[config.mk]
export PLATFORM = ihp-sg13g2
export DESIGN_NAME = univ_shift_reg
export DESIGN_NICKNAME = d
export VERILOG_FILES = /design/src/rtl/shift_pkg.sv /design/src/rtl/shift_step.sv /design/src/rtl/univ_shift_reg.sv
export SDC_FILE = /design/constraint.sdc
export NUM_CORES = 1
export LEC_CHECK = 0
export BUFFER_PORTS_ARGS = -buffer_cell sg13g2_buf_2
export CAP_MARGIN = 10
export CORE_AREA = 24 24 87 90
export DETAILED_ROUTE_END_ITERATION = 12
export DIE_AREA = 0 0 111 114
export GPL_TIMING_DRIVEN = 0
export HOLD_SLACK_MARGIN = 0.08
export MAX_ROUTING_LAYER = Metal4
export PLACE_DENSITY = 0.81
export SYNTH_ARGS = -nofsm -noshare
export SYNTH_HDL_FRONTEND = slang
export SYNTH_HIERARCHICAL = 1
export SYNTH_SLANG_ARGS = --single-unit
[constraint.sdc]
create_clock -name clk -period 1.95 [get_ports clk]
set_clock_uncertainty 0.05 [all_clocks]
set_input_delay 0 -clock clk [delete_from_list [all_inputs] [get_ports clk]]
set_output_delay 0 -clock clk [all_outputs]
set_load 0.05 [all_outputs]
[src/rtl/shift_pkg.sv]
// Shared constants and state type for the universal shift register.
package shift_pkg;

    localparam logic [1:0] MODE_SERIAL = 2'b00;
    localparam logic [1:0] MODE_ROTATE = 2'b01;
    localparam logic [1:0] MODE_ARITH  = 2'b10;
    localparam logic [1:0] MODE_ZERO   = 2'b11;

    typedef enum logic {
        S_IDLE = 1'b0,
        S_RUN  = 1'b1
    } state_t;

endpackage

[src/rtl/shift_step.sv]
// One-position shift of a WIDTH-bit word with selectable fill bit.
module shift_step
    import shift_pkg::*;
#(
    parameter int unsigned WIDTH = 8
) (
    input  logic [WIDTH-1:0] cur,
    input  logic             direction,
    input  logic [1:0]       mode,
    input  logic             data,
    output logic [WIDTH-1:0] nxt,
    output logic             out_bit
);

    logic fill;

    // Pick the departing bit, the fill bit for the vacated end, and form the shifted word.
    always_comb begin
        out_bit = direction ? cur[WIDTH-1] : cur[0];
        fill    = 1'b0;
        case (mode)
            MODE_SERIAL: fill = data;
            MODE_ROTATE: fill = out_bit;
            MODE_ARITH:  fill = direction ? 1'b0 : cur[WIDTH-1];
            default:     fill = 1'b0;
        endcase
        if (direction) begin
            nxt = {cur[WIDTH-2:0], fill};
        end else begin
            nxt = {fill, cur[WIDTH-1:1]};
        end
    end

endmodule

[src/rtl/univ_shift_reg.sv]
// WIDTH-bit universal shift register: parallel load, single-step shift and multi-step runs.
module univ_shift_reg
    import shift_pkg::*;
#(
    parameter  int unsigned WIDTH = 8,
    localparam int unsigned CNT_W = $clog2(WIDTH + 1)
) (
    input  logic             clk,
    input  logic             reset,
    input  logic             load,
    input  logic             data,
    input  logic             direction,
    input  logic [1:0]       mode,
    input  logic             pload,
    input  logic [WIDTH-1:0] pdata,
    input  logic             start,
    input  logic [CNT_W-1:0] amount,
    output logic [WIDTH-1:0] out,
    output logic             sout,
    output logic             busy,
    output logic             done
);

    state_t           state;
    logic [CNT_W-1:0] cnt;
    logic             dir_q;
    logic [1:0]       mode_q;

    logic             step_dir;
    logic [1:0]       step_mode;
    logic [WIDTH-1:0] step_nxt;
    logic             step_bit;

    // A run uses the direction/mode latched at start; single-step load uses live inputs.
    assign step_dir  = (state == S_RUN) ? dir_q  : direction;
    assign step_mode = (state == S_RUN) ? mode_q : mode;

    shift_step #(
        .WIDTH(WIDTH)
    ) u_step (
        .cur      (out),
        .direction(step_dir),
        .mode     (step_mode),
        .data     (data),
        .nxt      (step_nxt),
        .out_bit  (step_bit)
    );

    // Control FSM with counter; out, sout, busy and done are all registered here.
    always_ff @(posedge clk or posedge reset) begin
        if (reset) begin
            state  <= S_IDLE;
            cnt    <= '0;
            dir_q  <= 1'b0;
            mode_q <= MODE_SERIAL;
            out    <= '0;
            sout   <= 1'b0;
            busy   <= 1'b0;
            done   <= 1'b0;
        end else begin
            done <= 1'b0;
            case (state)
                S_IDLE: begin
                    if (pload) begin
                        out <= pdata;
                    end else if (start) begin
                        if (amount == '0) begin
                            done <= 1'b1;
                        end else begin
                            dir_q  <= direction;
                            mode_q <= mode;
                            cnt    <= amount;
                            busy   <= 1'b1;
                            state  <= S_RUN;
                        end
                    end else if (load) begin
                        out  <= step_nxt;
                        sout <= step_bit;
                    end
                end
                S_RUN: begin
                    out  <= step_nxt;
                    sout <= step_bit;
                    cnt  <= cnt - CNT_W'(1);
                    if (cnt == CNT_W'(1)) begin
                        busy  <= 1'b0;
                        done  <= 1'b1;
                        state <= S_IDLE;
                    end
                end
                default: state <= S_IDLE;
            endcase
        end
    end

endmodule
Word-level counts from Yosys, hierarchy flattened
Cells that the tools add are included.
Operators by class
  add/sub/neg operators: 1
  eq/ne operators: 11
  muxes and demuxes: 33
  bitwise logic cells: 3
  reduce and logical (&&, ||, !) cells: 7
Operators by type and width (number)
  8-bit 2-to-1 mux: 4
  1-bit 2-to-1 mux: 18
  8-bit case mux with 2 select lines: 1
  4-bit 2-to-1 mux: 3
  2-bit inequality test (second input constant): 5
  1-bit case mux with 2 select lines: 4
  4-bit case mux with 2 select lines: 1
  4-bit AND reduction: 2
  3-bit inequality test (second input constant): 2
  3-bit AND reduction: 2
  4-bit by 1-bit equality test with 1-bit output (second input constant): 1
  4-bit logical NOT: 1
  4-bit by 1-bit subtractor with 4-bit output (second input constant): 1
  1-bit inverter: 3
  1-bit case mux with 3 select lines: 1
  2-bit by 1-bit equality test with 1-bit output (second input constant): 1
  2-bit equality test (second input constant): 1
  2-bit logical NOT: 1
  2-bit 2-to-1 mux: 1
  2-bit by 1-bit inequality test with 1-bit output (second input constant): 1
  2-bit AND reduction: 1
Word-level totals
  flip-flop bits (word level): 19
  input bits: 21
  word-level logic and storage cells: 63

Longest topological paths before layout
  depth in word-level cells: 8
  depth in mapped cells: 7
  depth with buffers taken out: 6

Hierarchy
The synthesis kept the hierarchy.
Modules (own cells, without submodules)
  univ_shift_reg: times used 1, cells each 93, area an instance 1830.6 µm², sequential area each 930.8 µm²
  shift_step: times used 1, cells each 19, area an instance 259.4 µm², sequential area each 0.0 µm²

Least setup slack after synthesis
No wires, ideal clock.
  kind: register to register
  start: reg state
  end: reg out[7]
  data arrival time: 1.033 ns
  setup slack: 0.743 ns
  cell stages (with the launch flop): 8
  period minus slack after synthesis: 1.207 ns
  cells stage by stage: dfrbpq_1 buf_1 mux2_1 buf_8 a21oi_1 a22oi_1 mux2_1 mux2_1
On the way
  longest elaborated chain between the ends: 8
  elaborated cells on any way between the ends: 17
Ends and longest elaborated chain
  from (decl): RTL line univ_shift_reg.sv:24  | state_t state;
  from (signal assigned): RTL line univ_shift_reg.sv:52  | state <= S_IDLE;
  from (signal assigned): RTL line univ_shift_reg.sv:74  | state <= S_RUN;
  from (signal assigned): RTL line univ_shift_reg.sv:88  | state <= S_IDLE;
  1-bit 2-to-1 mux (*): RTL line univ_shift_reg.sv:35  | assign step_dir = (state == S_RUN) ? dir_q : direction;
  named net step_dir: RTL line univ_shift_reg.sv:29  | logic step_dir;
  1-bit 2-to-1 mux, on equally long branches: RTL line shift_step.sv:24, shift_step.sv:19
  1-bit case mux with 3 select lines: RTL line shift_step.sv:21  | case (mode)
  8-bit 2-to-1 mux (*): RTL line shift_step.sv:27  | if (direction) begin
  named net step_nxt[7]: RTL line univ_shift_reg.sv:31  | logic [WIDTH-1:0] step_nxt;
  8-bit 2-to-1 mux: RTL line univ_shift_reg.sv:76  | end else if (load) begin
  8-bit 2-to-1 mux: RTL line univ_shift_reg.sv:66  | end else if (start) begin
  8-bit 2-to-1 mux: RTL line univ_shift_reg.sv:64  | if (pload) begin
  8-bit case mux with 2 select lines (*): RTL line univ_shift_reg.sv:62  | case (state)
  to (signal assigned): RTL line univ_shift_reg.sv:65  | out <= pdata;
  to (signal assigned): RTL line univ_shift_reg.sv:77  | out <= step_nxt;
  to (signal assigned): RTL line univ_shift_reg.sv:82  | out <= step_nxt;
  to (decl): RTL line univ_shift_reg.sv:18  | output logic [WIDTH-1:0] out,
The timed path passes the listed nets; every way through them passes the cells marked *. The select of a mux whose other input is x is not followed.
A chain may end at the register's enable or synchronous reset.

Worst setup path after layout
  start: reg state
  end: reg out[3]
On the way
  longest elaborated chain between the ends: 6
  elaborated cells on any way between the ends: 10
Ends and longest elaborated chain (RTL line)
  1-bit 2-to-1 mux (*): univ_shift_reg.sv:35
  named net step_dir: univ_shift_reg.sv:29
  8-bit 2-to-1 mux (*): shift_step.sv:27
  named net step_nxt[3]: univ_shift_reg.sv:31
  8-bit 2-to-1 mux: univ_shift_reg.sv:76
  8-bit 2-to-1 mux: univ_shift_reg.sv:66
  8-bit 2-to-1 mux: univ_shift_reg.sv:64
  8-bit case mux with 2 select lines (*): univ_shift_reg.sv:62
Marks and branches as above.

==> results.json <==
{
  "status": "finished, final reports clean",
  "final_antenna_net_count": 0,
  "die_h_um": 114,
  "cts_setup_buffers": 0,
  "cap_violations": 0,
  "synth_comb_area_leader": "multiplexers",
  "whs_ns": 0.104,
  "ir_drop_v": 0.00346,
  "n_antenna_cell": 0,
  "synth_compound_area_frac": 0.0815,
  "worst_path_most_repeated_cell": "mux2_1",
  "crit_path_start_kind": "register",
  "ys.warnings.count": 4,
  "tap_cells": 0,
  "dpl.hpwl_um": 3380,
  "cts_root_buffer": "buf_2",
  "crit_path_end_kind": "register",
  "area_delta_synth_final_pct": 34.8,
  "wl_per_cell_um": 25.1,
  "ys_types": 25,
  "cp.required_ns": 1.98,
  "vias_per_cell": 5.78,
  "grt_pass1_wl_um": 6980,
  "critPathMaxFanout": 8,
  "layout_setup_ws_ns": 0.348,
  "power_uw": 2110,
  "synth_top_area_cell": "dfrbpq_1",
  "r2r_start": "state$_DFF_PP0_",
  "die_w_um": 111,
  "numPortBuffers": 31,
  "synth_cells": 112,
  "antenna_found_initial": 0,
  "synthMuxAreaShare": 0.286,
  "avgSynthCellArea_um2": 18.7,
  "layout-drive-gt1-share": 0.233,
  "setup-tns-final_ns": 0,
  "vias": 1018,
  "grt-ovfl-total": 0,
  "syn-num-nets": 133,
  "die-area_um2": 12700,
  "critical_path.max_stage_delay_ns": 0.24,
  "preCtsSetupSlack_ns": 0.371,
  "synth_top_area_share": 0.445,
  "cts_hold_buf": 22,
  "routed_wl_um": 4420,
  "grtUsagemetal3": 0.0776,
  "slew_headroom": 0.903,
  "netlist_area_um2": 2090,
  "place_congestion": 0.665,
  "ctsLongestPathBuffers": 2,
  "max_freq_mhz": 624,
  "grt.busiest_layer": "Metal2",
  "ys.flop_type": "dfrbpq_1",
  "clkLatencyLatePin_ns": 0.20,
  "globalRouteTotalUtil": 0.0706,
  "setup_violations": 0,
  "yosys_register_bits": 19,
  "fp-row-count": 16,
  "synth_xor_area_frac": 0.0139,
  "start_util": 0.550,
  "grt_pass1_vias": 1107,
  "netlist_top_cells_area": "dfrbpq_1 45%, mux2_1 29%, nor2b_1 3.5%, a21oi_1 3.0%, inv_1 2.3%",
  "hold_path.class": "in -> reg",
  "grt_setup_unrepaired": "no",
  "cp_slowest_cell": "dfrbpq_1",
  "gr-usage-metal4": 0,
  "finalHoldViolCount": 0,
  "fin_crit_ns": 1.60,
  "grt_max_degree": 9,
  "synth_commonest_cells": "33 x mux2_1, 19 x dfrbpq_1, 9 x inv_1, 8 x nor2b_1, 7 x a21oi_1",
  "cts_tree": "built",
  "leakage_uw": 0.0875,
  "grtUsagemetal2": 0.132,
  "drt_iter0_drc": 49,
  "worstHoldStart": "load",
  "clkSlewWorstSetupHoldPaths_ns": 0.06,
  "slew_viol_final": 0,
  "crit_type": "reg -> reg",
  "numCtsBuffers": 5,
  "synthSimpleGateAreaFrac": 0.130,
  "drv_fanout": 0,
  "cts_num_sinks": 19,
  "critPathArrivalTime_ns": 1.63,
  "ios": 32,
  "cts-htree-levels": 2,
  "p_per_area_nw_per_um2": 750,
  "drtPass1Iterations": 4,
  "cts_resized": 0,
  "layout.nets": 198,
  "crit_start": "state$_DFF_PP0_",
  "drc": 0,
  "yosysSeqAreaShare": 0.445,
  "core_area_um2": 3800,
  "finalCritPeriodShare": 0.822,
  "tightestPinTransition_ns": 0.242,
  "yosysMostFrequentCell": "mux2_1",
  "cp_cell_sequence": "buf_1, buf_1, mux2_1, buf_8, buf_1, mux2_1, mux2_1, mux2_1"
}
[power breakdown]
part | switching (µW) | total [µW] | internal, µW
logic | 479 | 1060 | 585
clock network | 86.0 | 139 | 52.6
registers | 111 | 912 | 800
[flip-flops by register name, summed over array words and instances (netlist names)]
signal	cells
out	8
mode_q	2
state	1
dir_q	1
sout	1
busy	1
done	1
cnt	4
[cell type report]
cell class                 instances  area (µm²)
multi-input combinational         81        1070
fill                             152         985
sequential                        19         931
timing repair buffer              58         677
inverter                           9        49.0
clock buffer                       5        45.4
buffer                             3        39.9
clock inverter                     1        5.44
[layout by cell type (no fill, tap or decap), types with 2 or more instances in the layout]
cell type,n
a21oi_1,7
a22oi_1,4
and2_1,2
and3_1,2
buf_1,6
buf_2,37
dfrbpq_1,19
dlygate4sd3_1,22
inv_1,10
mux2_1,33
nand2_1,3
nand2b_1,2
nand3_1,2
nor2_1,4
nor2b_1,8
nor3_1,2
o21ai_1,4
[worst paths after layout]
path                                 endpoint  slack [ns]  cells past startpoint
min reg2reg                  busy$_DFFE_PP0P_        0.28                      2
min in group asynchronous  out[7]$_DFFE_PP0P_        0.14                      3
max in group asynchronous  out[4]$_DFFE_PP0P_        1.40                      4
min                          sout$_DFFE_PP0P_        0.10                      4
max                        out[3]$_DFFE_PP0P_        0.35                      8
max reg2reg                out[3]$_DFFE_PP0P_        0.35                      8
[logic make-up (layout without fill, tap and decap cells)]
family | Yosys count | in the layout
xor gates and xnor gates | 2 | 2
buffers and inverters | 12 | 76
DFF | 19 | 19
and+or+nand+nor | 29 | 29
AOI/OAI and AO/OA | 17 | 17
muxes | 33 | 33
[worst max-delay path, delay by kind of cell, from the launching register on]
kind,cells,cell delay [ns]
buffers and inverters,4,0.57
flip-flops,1,0.24
multiplexers,4,0.63
[routing by layer]
metal / vias up / wire (µm)
Metal4: 0 / 47
Metal1: 537 / -
Metal2: 467 / 2490
Metal5: - / 0
Metal3: 14 / 1890
[stage by stage]
step	instances	instance area (µm²)	utilization
after floorplan	112	2090	-
after global placement	143	2370	0.624
after detailed placement	148	2410	0.633
after CTS	176	2820	0.741
after global routing	176	2820	0.741
final	176	2820	0.741
Note: power is estimated with default switching activity, not from simulation.
